$ cat src/rtl/writeback_stage.sv
// rtl/writeback_stage.sv - WB stage: MEM/WB register, load align/extend, 2-deep forwarding history.
// Optional retire counter is built only when WB_RETIRE_COUNT_EN is defined.
module writeback_stage #(
    parameter int DATA_W     = 32,
    parameter int ADDR_W     = 5,
    parameter int HIST_DEPTH = 2
) (
    input  logic              clk,
    input  logic              rst_n,
    input  logic              in_valid,
    output logic              in_ready,
    input  logic              in_reg_write,
    input  logic              in_mem_to_reg,
    input  logic [ADDR_W-1:0] in_dest,
    input  logic [DATA_W-1:0] in_alu_result,
    input  logic [DATA_W-1:0] in_mem_data,
    input  logic [2:0]        in_load_type,
    input  logic [1:0]        in_byte_off,
    input  logic              stall,
    input  logic              flush,
    output logic [DATA_W-1:0] write_result,
    output logic [ADDR_W-1:0] write_addr,
    output logic              register_write,
    input  logic [ADDR_W-1:0] query_addr,
    output logic              fwd_hit,
    output logic [DATA_W-1:0] fwd_data,
    output logic [31:0]       retire_count
);

    localparam logic [2:0] LT_LB  = 3'd1;
    localparam logic [2:0] LT_LBU = 3'd2;
    localparam logic [2:0] LT_LH  = 3'd3;
    localparam logic [2:0] LT_LHU = 3'd4;

    logic              capture;
    logic              wr_en;
    logic [7:0]        byte_sel;
    logic [15:0]       half_sel;
    logic [DATA_W-1:0] load_val;
    logic [DATA_W-1:0] wdata;

    logic              reg_write_q, reg_write_d;
    logic [ADDR_W-1:0] write_addr_q, write_addr_d;
    logic [DATA_W-1:0] write_result_q, write_result_d;

    logic              hist_valid_q [HIST_DEPTH];
    logic [ADDR_W-1:0] hist_addr_q  [HIST_DEPTH];
    logic [DATA_W-1:0] hist_data_q  [HIST_DEPTH];

    assign in_ready = !stall;
    assign capture  = in_valid && !stall && !flush;
    assign wr_en    = in_reg_write && (in_dest != '0);

    always_comb begin
        byte_sel = in_mem_data[7:0];
        case (in_byte_off)
            2'd1:    byte_sel = in_mem_data[15:8];
            2'd2:    byte_sel = in_mem_data[23:16];
            2'd3:    byte_sel = in_mem_data[31:24];
            default: byte_sel = in_mem_data[7:0];
        endcase
        half_sel = in_byte_off[1] ? in_mem_data[31:16] : in_mem_data[15:0];

        case (in_load_type)
            LT_LB:   load_val = {{(DATA_W-8){byte_sel[7]}}, byte_sel};
            LT_LBU:  load_val = {{(DATA_W-8){1'b0}}, byte_sel};
            LT_LH:   load_val = {{(DATA_W-16){half_sel[15]}}, half_sel};
            LT_LHU:  load_val = {{(DATA_W-16){1'b0}}, half_sel};
            default: load_val = in_mem_data;
        endcase
        wdata = in_mem_to_reg ? load_val : in_alu_result;
    end

    // Address/data hold their last values when nothing is captured.
    always_comb begin
        reg_write_d    = capture && wr_en;
        write_addr_d   = capture ? in_dest : write_addr_q;
        write_result_d = capture ? wdata : write_result_q;
    end

    always_ff @(posedge clk or negedge rst_n) begin
        if (!rst_n) begin
            reg_write_q    <= 1'b0;
            write_addr_q   <= '0;
            write_result_q <= '0;
        end else begin
            reg_write_q    <= reg_write_d;
            write_addr_q   <= write_addr_d;
            write_result_q <= write_result_d;
        end
    end

    assign register_write = reg_write_q;
    assign write_addr     = write_addr_q;
    assign write_result   = write_result_q;

    // History loads at the capture edge, so entry0 is live while register_write is high.
    always_ff @(posedge clk or negedge rst_n) begin
        if (!rst_n) begin
            for (int i = 0; i < HIST_DEPTH; i++) begin
                hist_valid_q[i] <= 1'b0;
                hist_addr_q[i]  <= '0;
                hist_data_q[i]  <= '0;
            end
        end else if (capture && wr_en) begin
            for (int i = HIST_DEPTH - 1; i > 0; i--) begin
                hist_valid_q[i] <= hist_valid_q[i-1];
                hist_addr_q[i]  <= hist_addr_q[i-1];
                hist_data_q[i]  <= hist_data_q[i-1];
            end
            hist_valid_q[0] <= 1'b1;
            hist_addr_q[0]  <= in_dest;
            hist_data_q[0]  <= wdata;
        end
    end

    always_comb begin
        fwd_hit  = 1'b0;
        fwd_data = '0;
        for (int i = HIST_DEPTH - 1; i >= 0; i--) begin
            if (query_addr != '0 && hist_valid_q[i] && hist_addr_q[i] == query_addr) begin
                fwd_hit  = 1'b1;
                fwd_data = hist_data_q[i];
            end
        end
    end

`ifdef WB_RETIRE_COUNT_EN
    logic [31:0] retire_q, retire_d;

    assign retire_d = capture ? retire_q + 32'd1 : retire_q;

    always_ff @(posedge clk or negedge rst_n) begin
        if (!rst_n) begin
            retire_q <= '0;
        end else begin
            retire_q <= retire_d;
        end
    end

    assign retire_count = retire_q;
`else
    assign retire_count = '0;
`endif

endmodule

$ cat config.mk
export PLATFORM = ihp-sg13g2
export DESIGN_NAME = writeback_stage
export DESIGN_NICKNAME = d
export VERILOG_FILES = /design/src/rtl/writeback_stage.sv
export SDC_FILE = /design/constraint.sdc
export NUM_CORES = 1
export LEC_CHECK = 0
export ABC_AREA = 1
export BUFFER_PORTS_ARGS = -buffer_cell sg13g2_buf_2
export CAP_MARGIN = 20
export CORE_ASPECT_RATIO = 0.9
export CORE_MARGIN = 24
export CORE_UTILIZATION = 58
export CTS_CLUSTER_DIAMETER = 30
export DETAILED_ROUTE_END_ITERATION = 16
export PLACE_DENSITY = 0.95
export SYNTH_ARGS = -nofsm -noshare
export SYNTH_HDL_FRONTEND = slang
export SYNTH_SLANG_ARGS = --single-unit
$ cat constraint.sdc
create_clock -name clk -period 2.7 [get_ports clk]
set_clock_uncertainty 0.05 [all_clocks]
set_input_delay 0.27 -clock clk [delete_from_list [all_inputs] [get_ports clk]]
set_output_delay 0.27 -clock clk [all_outputs]
set_load 0.01 [all_outputs]
# Word level (Yosys, flattened, before mapping)

Index checks and enable logic that the tools add are counted.

Input bits: 86
Output and inout bits: 104
Bits in registers: 114
Logic and storage cells: 38

Multiplexer cells: 8
Reduce and logical (&&, ||, !) cells: 12
Eq/ne operators: 9

Operators with widths:

| operator                                       | count |
|---|---|
| case mux 32 bit (4 select lines)               | 1 |
| 2-to-1 mux 32 bit                              | 3 |
| case mux 8 bit (3 select lines)                | 1 |
| 2-to-1 mux 16 bit                              | 1 |
| == test 5 bit                                  | 2 |
| nonzero test 5 bit                             | 2 |
| logical AND 1 bit                              | 8 |
| == test 3 x 2 -> 1 bit (second input constant) | 2 |
| == test 2 bit (second input constant)          | 2 |
| == test 3 x 1 -> 1 bit (second input constant) | 1 |
| == test 3 bit (second input constant)          | 1 |
| == test 2 x 1 -> 1 bit (second input constant) | 1 |
| logical NOT 1 bit                              | 2 |
| 2-to-1 mux 1 bit                               | 2 |

# Depth between registers and ports, before layout

Gate-level depths: netlist of run 1.

Depth after elaboration: 5
Gate-level depth with buffers: 11
Gate-level depth less buffers: 9

# Worst setup path after synthesis of run 1

OpenSTA, ideal clock, no wires.

Kind: input -> output
From: in query_addr[0]
To: out fwd_data[0]
Required time: 2.380 ns
Stages: 7
Setup slack: 1.384 ns
Arrival time: 0.996 ns
Buffers on the path: 1
Cell sequence: xor2_1 > nor2_1 > nand2_1 > nor3_2 > buf_8 > nand3_1 > nand2_1

Cells in the longest elaborated chain, start to end: 5
Elaborated cells between the ends (all ways): 9
Those cells by class: 2 x eq/ne; 2 x mux; 5 x reduce/logical

RTL lines:

| what                           | line | source |
|---|---|---|
| start: declaration             | 24   | `input logic [ADDR_W-1:0] query_addr,` |
| nonzero test 5 bit             | 121  | `if (query_addr != '0 && hist_valid_q[i] && hist_addr_q[i] == query_addr) begin` |
| logical AND 1 bit (2 in a row) | 121  |  |
| 2-to-1 mux 32 bit              | 121  |  |
| 2-to-1 mux 32 bit *            | 121  |  |
| end: declaration               | 26   | `output logic [DATA_W-1:0] fwd_data,` |

Every way passes the cells marked *; elsewhere a longest branch is shown, timed or not.

# Final worst setup path of run 1

From: reg hist_addr_q[6] (netlist name)
To: out fwd_data[9]

Cells in the longest elaborated chain, start to end: 3

RTL lines:

| what                             | line | source |
|---|---|---|
| start: declaration               | 47   | `logic [ADDR_W-1:0] hist_addr_q [HIST_DEPTH];` |
| start signal: indexed assignment | 108  | `hist_addr_q[i] <= hist_addr_q[i-1];` |
| == test 5 bit                    | 121  |  |
| logical AND 1 bit                | 121  |  |
| 2-to-1 mux 32 bit                | 121  |  |

No other way between the ends.

==> results.yml, run 1 <==
timing:
  setup_violations: 0
  relSlewSlack_pct: 86.5
  max_freq_mhz: 399
  fin_tns_setup_ns: 0
  drv_fanout: 1
  period_needed_ns: 2.51
  hold_viol: 0
  worstMarginPinSlew_ns: 0.338
  fin_crit_sh_pct: 92.8
  slew_violations: 0
  rsz0062_at_grt: "no"
cells_and_area:
  seq_area_um2: 5580
  multi_input_area_um2: 5200
  final_layout_size_suffix_gt1_share_pct: 23.2
  utilization_pct: 74.6
  finalInstanceArea_um2: 14800
  n_antenna_cell: 0
  syn_to_final_growth_pct: 25.6
  nNetsFinal: 1133
  layout_common_cells: "nand2_1 (236), buf_2 (158), nand3_1 (138), dfrbpq_1 (114), buf_1 (89)"
  fill_cells: 833
  final_common_cell: "nand2_1"
pwr:
  p_int_w: 0.00491
  power.switching_w: 0.00138
  swShare_pct: 21.9
  ir_drop_v: 0.0134
  p_leak_nw: 439
  pwr-share-comb_pct: 12.0
  power_frac_seq_pct: 47.9
  power_frac_clock_pct: 40.1
  power_density_nw_per_um2: 424
global_route:
  grt.total_usage_pct: 12.3
  grt_pass1_vias: 6680
  grt_overflow_total: 0
  grt_pass1_wl_mm: 50.0
  grt_max_degree: 17
  antenna_found_initial: 0
worst_setup_path:
  arrival_ns: 2.19
  worstRegToRegCells: 2
  cp_max_fo: 8
  crit_type: "reg -> out"
  startpoint_type: "register"
  setup.worst_path.end_class: "output port"
  cp_data_required_time_ns: 2.38
synth:
  synth.area.top_cells: "dfrbpq_1 (47%), nand2_1 (15%), nand3_1 (11%), mux2_1 (5.5%), buf_1 (3.0%)"
  syn_area_um2: 11800
  synth_top_area_cell: "dfrbpq_1"
  synth_area_per_cell_um2: 14.8
  synth_cell_types: 29
  syn_inst: 799
  ys_seq_area_share_pct: 47.3
  ys_seq_elements: 114
  synth_top_cell_area_share_pct: 47.3
  yosysWarnings: 1
die:
  dieArea_um2: 36400
  core_area_um2: 19900
  num_rows: 35
  die_w_um: 198
  n_tap_cell: 0
  die_y_um: 183
  io_pins: 190
  start_util_pct: 59.4
drt:
  wl_mm: 34.2
  dr_total_vias: 6701
  metal2_length_mm: 16.8
  wl_per_cell_um: 32.3
  dr.pass1.iters: 5
  drcViolationCount: 0
  metal3WireLength_mm: 15.0
  drtAntennaViolNets: 0
  dr.first_iter.drc_count: 539
  dr_wl_metal4_mm: 2.35
  via_per_inst: 6.33
cts:
  cts_tree: "built"
  htreeDepth: 5
  cts_root_buffer: "buf_8"
  cts_resized: 0
  cts.sinks: 114
  clk_pin_slew_worst_paths_ns: 0.02
  cts_setup_buffers: 0
  numCtsBuffers: 49
  cts_buffer_depth: 3
  cts_hold_buf: 0
  clk_latency_ns: 0.37
placed_design:
  placed_cell_area_um2: 13300
  dpl.hpwl_mm: 24.1
  port_buffers: 157
  gp_congestion: 0.576
hold_path:
  min_path_cells: 3
  hold_path.class: "in -> reg"
status:
  status: "finished with violations"
  violations: "max-fanout violations"
job:
  maxCapViolations: 0
path summary, 6_finish.rpt:
check / endpoint / slack (ns) / start
hold reg to reg: write_result[15] / 0.24 / write_result[15]
setup reg to reg: hist_data_q[53] / 2.12 / hist_data_q[53]
setup / recovery: fwd_data[9] / 0.19 / hist_addr_q[6]
hold / removal: hist_addr_q[5] / 0.08 / in_dest[0]
min in group asynchronous: hist_data_q[4] / 0.24 / rst_n
max in group asynchronous: hist_addr_q[8] / 1.61 / rst_n
state kept, by name, summed over array words and instances (netlist names):
signal          count
register_write      1
write_addr          5
hist_addr_q        10
hist_data_q        64
write_result       32
hist_valid_q        2
through the flow:
step	setup WS [ns]	instances	hold slack (ns)	total power, W
finish	0.195	1059	0.0810	0.00629
global placement	0.754	996	0.229	0.00366
floorplan	1.38	830	0.218	0.00339
CTS	0.265	1059	0.0662	0.00625
detailed placement	0.622	996	0.235	0.00370
global route	0.0575	1059	0.0612	0.00645
layer usage:
metal	track usage [%]	vias to the layer above	part of all wire, %
Metal5	0	-	0.11
Metal4	0.927	5	6.9
Metal3	19.1	362	44
Metal2	30.6	3188	49
Metal1	-	3146	-
power groups by stage:
stage / logic, W / registers (W) / clock network, W
floorplan: 0.000438 / 0.00296 / 0
global placement: 0.000675 / 0.00298 / 0
detailed placement: 0.000706 / 0.00300 / 0
CTS: 0.000743 / 0.00300 / 0.00250
global route: 0.000820 / 0.00304 / 0.00260
finish: 0.000752 / 0.00301 / 0.00252
kinds of logic after synthesis:
kind of cell           count (synthesis)  share of synthesized area, %
multiplexers                          36                          5.53
AND/OR/NAND/NOR                      485                          33.9
XOR/XNOR                               5                         0.615
other                                  1                        0.0615
flip-flops                           114                          47.3
buffers and inverters                107                          8.62
AO/OA/AOI/OAI                         51                          3.95
final cells by class:
| cell class | count | share of cell area (%) |
|---|---|---|
| tie | 32 | 1.57 |
| inverter | 26 | 1.08 |
| multi-input combinational | 577 | 35.0 |
| clock inverter | 14 | 0.514 |
| clock buffer | 49 | 10.1 |
| timing repair buffer | 247 | 14.0 |
| sequential | 114 | 37.7 |
critical path, cell delays in order (launching register included):
cell      delay (ns)
dfrbpq_1        0.19
inv_1           0.08
a22oi_1         0.10
o21ai_1         0.09
nor2_1          0.16
buf_1           0.21
buf_1           0.17
buf_1           0.16
buf_1           0.15
buf_1           0.21
nand3_1         0.15
nand2_1         0.07
buf_2           0.09
cell usage after synthesis (all sizes together):
cell type  instances
tielo              1
nand2b            33
nand3            138
nor4               2
dfrbpq           114
nand3b             1
inv               26
and2               1
xor2               5
nor2              29
buf               81
a22oi              2
nor3              12
mux2              36
a21oi             27
o21ai             22
nor2b              8
nand2            261
(Power assumes the default switching activity.)
==> run 2, diff against run 1 <==
- ABC_AREA: 1 -> not set
- CORE_MARGIN: 24 -> not set
- clock period: 2.7 -> 3 ns (I/O delays scaled with it)
==> run 2 against run 1 <==
The run still ends with max-fanout violations unresolved. Synthesized area fell by 2.5%. Die area is 15% lower. Setup slack better by 0.11 ns. Via count grew 3.6%. Worst hold slack improved by 0.026 ns. Global-route usage grew 2.2 points. Critical path type unchanged. Largest cell class unchanged.
==> results.yml, run 2 <==
cts:
  clk_pin_slew_worst_paths_ns: 0.02
  cts_hold_buf: 0
  numCtsBuffers: 49
  cts_root_buffer: "buf_8"
  cts_tree: "built"
  cts_setup_buffers: 0
  clk_latency_ns: 0.36
  cts_buffer_depth: 3
  cts_resized: 0
  cts.sinks: 114
  htreeDepth: 5
cells_and_area:
  finalInstanceArea_um2: 14600
  final_layout_size_suffix_gt1_share_pct: 21.3
  largest_reg_flops: 64
  layout_common_cells: "buf_2 (157), dfrbpq_1 (114), nand2_1 (106), nor2_1 (97), buf_1 (86)"
  syn_to_final_growth_pct: 26.6
  fill_cells: 722
  nNetsFinal: 1072
  utilization_pct: 76.7
  regMostFlops: "hist_data_q"
  n_antenna_cell: 0
  final_common_cell: "buf_2"
pwr:
  swShare_pct: 22.2
  power.switching_w: 0.00125
  p_leak_nw: 405
  power_frac_clock_pct: 40.2
  ir_drop_v: 0.00989
  power_density_nw_per_um2: 385
  power_frac_seq_pct: 47.2
  total_power_w: 0.00562
  pwr-share-comb_pct: 12.6
  p_int_w: 0.00437
timing:
  period_needed_ns: 2.70
  fin_tns_setup_ns: 0
  fin_ws_ns: 0.303
  slew_violations: 0
  max_freq_mhz: 371
  drv_fanout: 1
  setup_violations: 0
  relSlewSlack_pct: 79.2
  hold_viol: 0
  rsz0062_at_grt: "no"
  fin_crit_sh_pct: 89.9
  worstMarginPinSlew_ns: 0.521
synth:
  synth_top_cell_area_share_pct: 48.5
  yosysMostFrequentCell: "dfrbpq_1"
  ys.flop_type: "dfrbpq_1"
  syn_inst: 750
  ys_seq_elements: 114
  synth_area_per_cell_um2: 15.4
  yosysWarnings: 1
  synth_cell_types: 35
  synth_top_area_cell: "dfrbpq_1"
  ys_seq_area_share_pct: 48.5
  synth.area.top_cells: "dfrbpq_1 (48%), a221oi_1 (7.1%), nand2_1 (6.7%), o21ai_1 (6.4%), nor2_1 (6.1%)"
  synth_commonest_cells: "dfrbpq_1 (114), nand2_1 (106), nor2_1 (97), o21ai_1 (81)"
  syn_area_um2: 11500
die:
  n_tap_cell: 0
  core_area_um2: 19000
  die_y_um: 169
  start_util_pct: 60.6
  die_w_um: 184
  io_pins: 190
  dieArea_um2: 31000
  num_rows: 34
worst_setup_path:
  cp_data_required_time_ns: 2.65
  cp_max_fo: 8
  setup.worst_path.end_class: "output port"
  worstRegToRegCells: 2
  arrival_ns: 2.35
  crit_type: "reg -> out"
  startpoint_type: "register"
placed_design:
  dpl.hpwl_mm: 23.3
  port_buffers: 157
  gp_congestion: 0.573
  pre_cts_ws_ns: 0.704
  placed_cell_area_um2: 13000
drt:
  wl_per_cell_um: 34.4
  dr.pass1.iters: 5
  dr_total_vias: 6940
  via_per_inst: 6.95
  wl_mm: 34.3
  drtAntennaViolNets: 0
  dr.first_iter.drc_count: 826
  drcViolationCount: 0
status:
  violations: "max-fanout violations"
  status: "finished with violations"
job:
  maxCapViolations: 0
global_route:
  antenna_found_initial: 0
  grt_pass1_wl_mm: 50.8
  grt.total_usage_pct: 14.5
  grt_pass1_vias: 6690
  grt_max_degree: 17
  grt_overflow_total: 0
hold_path:
  hold_path.class: "in -> reg"
  min_path_cells: 2
## run 2: cell count changes after synthesis, sizes merged, moves of 15 or more
cell / previous run / this run
a22oi: 2 / 17
inv: 26 / 56
nand3: 138 / 29
nand2: 261 / 108
nand2b: 33 / 3
o21ai: 22 / 81
nor2: 29 / 98
a221oi: 0 / 56
## run 2: per-stage QoR
| stage | hold slack [ns] | instances |
|---|---|---|
| final | 0.107 | 998 |
| after global routing | 0.0853 | 998 |
| after CTS | 0.0886 | 998 |
| after detailed placement | 0.239 | 935 |
| after global placement | 0.228 | 935 |
| after floorplan | 0.222 | 781 |
## run 2: cells by family after synthesis
family                    synth area share [%]
AOI/OAI and AO/OA                         17.0
xor gates and xnor gates                  1.39
buffers and inverters                     9.56
DFF                                       48.5
muxes                                     4.11
other                                   0.0630
and+or+nand+nor                           19.4
## run 2: area by class of cell
| cell class | instances | area [um2] | area share, % |
|---|---|---|---|
| Timing Repair Buffer | 243 | 2050 | 14.1 |
| Sequential cell | 114 | 5580 | 38.3 |
| Tie cell | 32 | 232 | 1.59 |
| Clock buffer | 49 | 1500 | 10.3 |
| Inverter | 56 | 307 | 2.10 |
| Clock inverter | 14 | 76.2 | 0.523 |
| Multi-Input combinational cell | 490 | 4820 | 33.1 |
## run 2: worst paths after layout
| path | from | end | slack [ns] |
|---|---|---|---|
| hold reg to reg | write_result[15] | write_result[15] | 0.24 |
| max in group asynchronous | rst_n | hist_data_q[20] | 1.93 |
| setup reg to reg | hist_data_q[45] | hist_data_q[45] | 2.30 |
| setup / recovery | hist_addr_q[9] | fwd_data[21] | 0.30 |
| hold / removal | in_dest[2] | hist_addr_q[7] | 0.11 |
| min in group asynchronous | rst_n | hist_data_q[51] | 0.15 |
## run 2: power by group through the flow
stage	clock network, W	logic (W)	registers, W
finish	0.00226	0.000707	0.00265
detailed placement	0	0.000651	0.00264
floorplan	0	0.000369	0.00261
CTS	0.00224	0.000694	0.00265
global route	0.00233	0.000768	0.00267
global placement	0	0.000625	0.00263
## run 2: worst max-delay path, cell delays in order (launching register included)
cell      delay, ns
dfrbpq_1       0.21
xnor2_1        0.13
nand4_1        0.19
nor4_1         0.33
buf_1          0.24
buf_1          0.19
buf_1          0.18
buf_1          0.21
nand2_1        0.10
o21ai_1        0.07
buf_2          0.12
## run 2: layer usage
metal / part of all wire (%) / track usage [%] / wire length (um)
Metal4: 12 / 2.35 / 4070
Metal5: 0.37 / 0 / 127
Metal2: 46 / 36.2 / 15900
Metal3: 41 / 21.4 / 14200
==> run 3, diff against run 2 <==
- CELL_PAD_IN_SITES_DETAIL_PLACEMENT: not set -> 1
- CELL_PAD_IN_SITES_GLOBAL_PLACEMENT: not set -> 1
- CORE_UTILIZATION: 58 -> 45
- PLACE_DENSITY: 0.95 -> 0.86
==> run 3 against run 2 <==
The run still ends with max-fanout violations unresolved. Via count fell by 10%. First-iteration DRC count shrank 50%. Non-clock buffer count is 1 lower. Register-to-register slack better by 0.08 ns. Sequential power about the same. Global-route usage decreased by 3.1 points. Combinational power down 4.0%. Utilization down 18 points. Critical path type unchanged. Routed wire length shrank 5.5%. Die area up 23%.
==> results.yml, run 3 (synthesized netlist as in run 2, its figures left out) <==
die:
  die_w_um: 204
  num_rows: 39
  die_y_um: 187
  dieArea_um2: 38000
  core_area_um2: 24800
  io_pins: 190
  n_tap_cell: 0
  start_util_pct: 46.5
hold_path:
  hold_path.class: "in -> reg"
  hold_path_startpoint: "in_dest[0]"
  whs_endpoint: "hist_addr_q[5]"
  min_path_cells: 2
worst_setup_path:
  setup.worst_path.end_class: "output port"
  worstSetupStartpoint: "hist_addr_q[6]"
  reg2reg_from: "hist_data_q[42]"
  arrival_ns: 2.13
  crit_type: "reg -> out"
  worstRegToRegCells: 2
  worstReg2RegEnd: "hist_data_q[42]"
  r2r_slack_ns: 2.38
  cp_data_required_time_ns: 2.65
  cp_max_fo: 8
  startpoint_type: "register"
global_route:
  grt_max_degree: 17
  grt_pass1_vias: 6750
  grt.total_usage_pct: 11.5
  grt_pass1_wl_mm: 48.8
  antenna_found_initial: 0
  grt_overflow_total: 0
cts:
  numCtsBuffers: 49
  cts_hold_buf: 0
  cts_root_buffer: "buf_8"
  clk_pin_slew_worst_paths_ns: 0.02
  clk_latency_ns: 0.37
  cts.sinks: 114
  cts_setup_buffers: 0
  cts_resized: 0
  cts_tree: "built"
  htreeDepth: 5
  cts_buffer_depth: 3
timing:
  hold_viol: 0
  drv_fanout: 1
  worstMarginPinSlew_ns: 0.530
  rsz0062_at_grt: "no"
  setup_violations: 0
  fin_tns_setup_ns: 0
  relSlewSlack_pct: 78.9
  slew_violations: 0
  period_needed_ns: 2.48
  fin_crit_sh_pct: 82.7
  max_freq_mhz: 403
  fin_ws_ns: 0.518
drt:
  metal3WireLength_mm: 14.8
  drcViolationCount: 0
  wl_per_cell_um: 32.5
  via_per_inst: 6.23
  dr.first_iter.drc_count: 410
  dr.pass1.iters: 4
  dr_wl_metal4_um: 928
  metal2_length_mm: 16.7
  dr_total_vias: 6215
  drtAntennaViolNets: 0
  wl_mm: 32.4
status:
  status: "finished with violations"
  violations: "max-fanout violations"
cells_and_area:
  layout_common_cells: "buf_2 (157), dfrbpq_1 (114), nand2_1 (106), nor2_1 (97), buf_1 (84)"
  final_common_cell: "buf_2"
  nNetsFinal: 1071
  largest_reg_flops: 64
  syn_to_final_growth_pct: 26.6
  regMostFlops: "hist_data_q"
  fin_cells: 997
  final_layout_size_suffix_gt1_share_pct: 21.5
  n_antenna_cell: 0
job:
  maxCapViolations: 0
placed_design:
  pre_cts_ws_ns: 0.741
  gp_congestion: 0.559
  port_buffers: 157
  dpl.hpwl_mm: 25.3
  place_inst: 934
pwr:
  power_density_nw_per_um2: 381
  p_leak_nw: 629
  ir_drop_v: 0.00614
==> run 3: layout make-up <==
class / count / area [um2]
Multi-Input combinational cell: 490 / 4820
Sequential cell: 114 / 5580
Clock inverter: 14 / 76.2
Tie cell: 32 / 232
Timing Repair Buffer: 242 / 2050
Clock buffer: 49 / 1500
Inverter: 56 / 307
Fill cell: 1694 / 10200
==> run 3: how the worst max path moves through the flow <==
stage | cells past startpoint | endpoint | slack, ns
after global routing | 10 | fwd_data[22] | 0.39
after detailed placement | 11 | fwd_data[22] | 0.74
after floorplan | 8 | fwd_data[0] | 1.54
after CTS | 10 | fwd_data[22] | 0.52
after global placement | 11 | fwd_data[22] | 0.88
final | 10 | fwd_data[22] | 0.52
==> run 3: layer usage <==
layer | GRT usage, % | vias up | part of all wire [%]
Metal1 | - | 3092 | -
Metal2 | 28.6 | 3007 | 52
Metal3 | 18.1 | 112 | 46
Metal4 | 0.531 | 4 | 2.9
Metal5 | 0 | - | 0.090
==> run 3: critical path, cell delays in order (launching register included) <==
cell	delay [ns]
dfrbpq_1	0.21
xnor2_1	0.11
nand4_1	0.15
nor4_1	0.15
buf_1	0.19
nand2b_1	0.18
buf_1	0.21
buf_4	0.17
buf_1	0.19
o21ai_1	0.11
buf_2	0.10
==> run 3: where the power goes <==
part	total, W	internal (W)	switching (W)
Sequential	0.00264	0.00249	0.000147
Clock	0.00223	0.00159	0.000638
Combinational	0.000679	0.000286	0.000392
Total	0.00555	0.00437	0.00118
==> run 3: metrics by stage <==
| stage | hold slack (ns) | area (um2) | total power, W | util, % |
|---|---|---|---|---|
| after floorplan | 0.222 | 11700 | 0.00298 | - |
| after global placement | 0.229 | 13000 | 0.00328 | 52.5 |
| after global routing | 0.0729 | 14600 | 0.00574 | 58.8 |
| after detailed placement | 0.233 | 13000 | 0.00331 | 52.5 |
| after CTS | 0.0802 | 14600 | 0.00556 | 58.8 |
| final | 0.0954 | 14600 | 0.00555 | 58.8 |
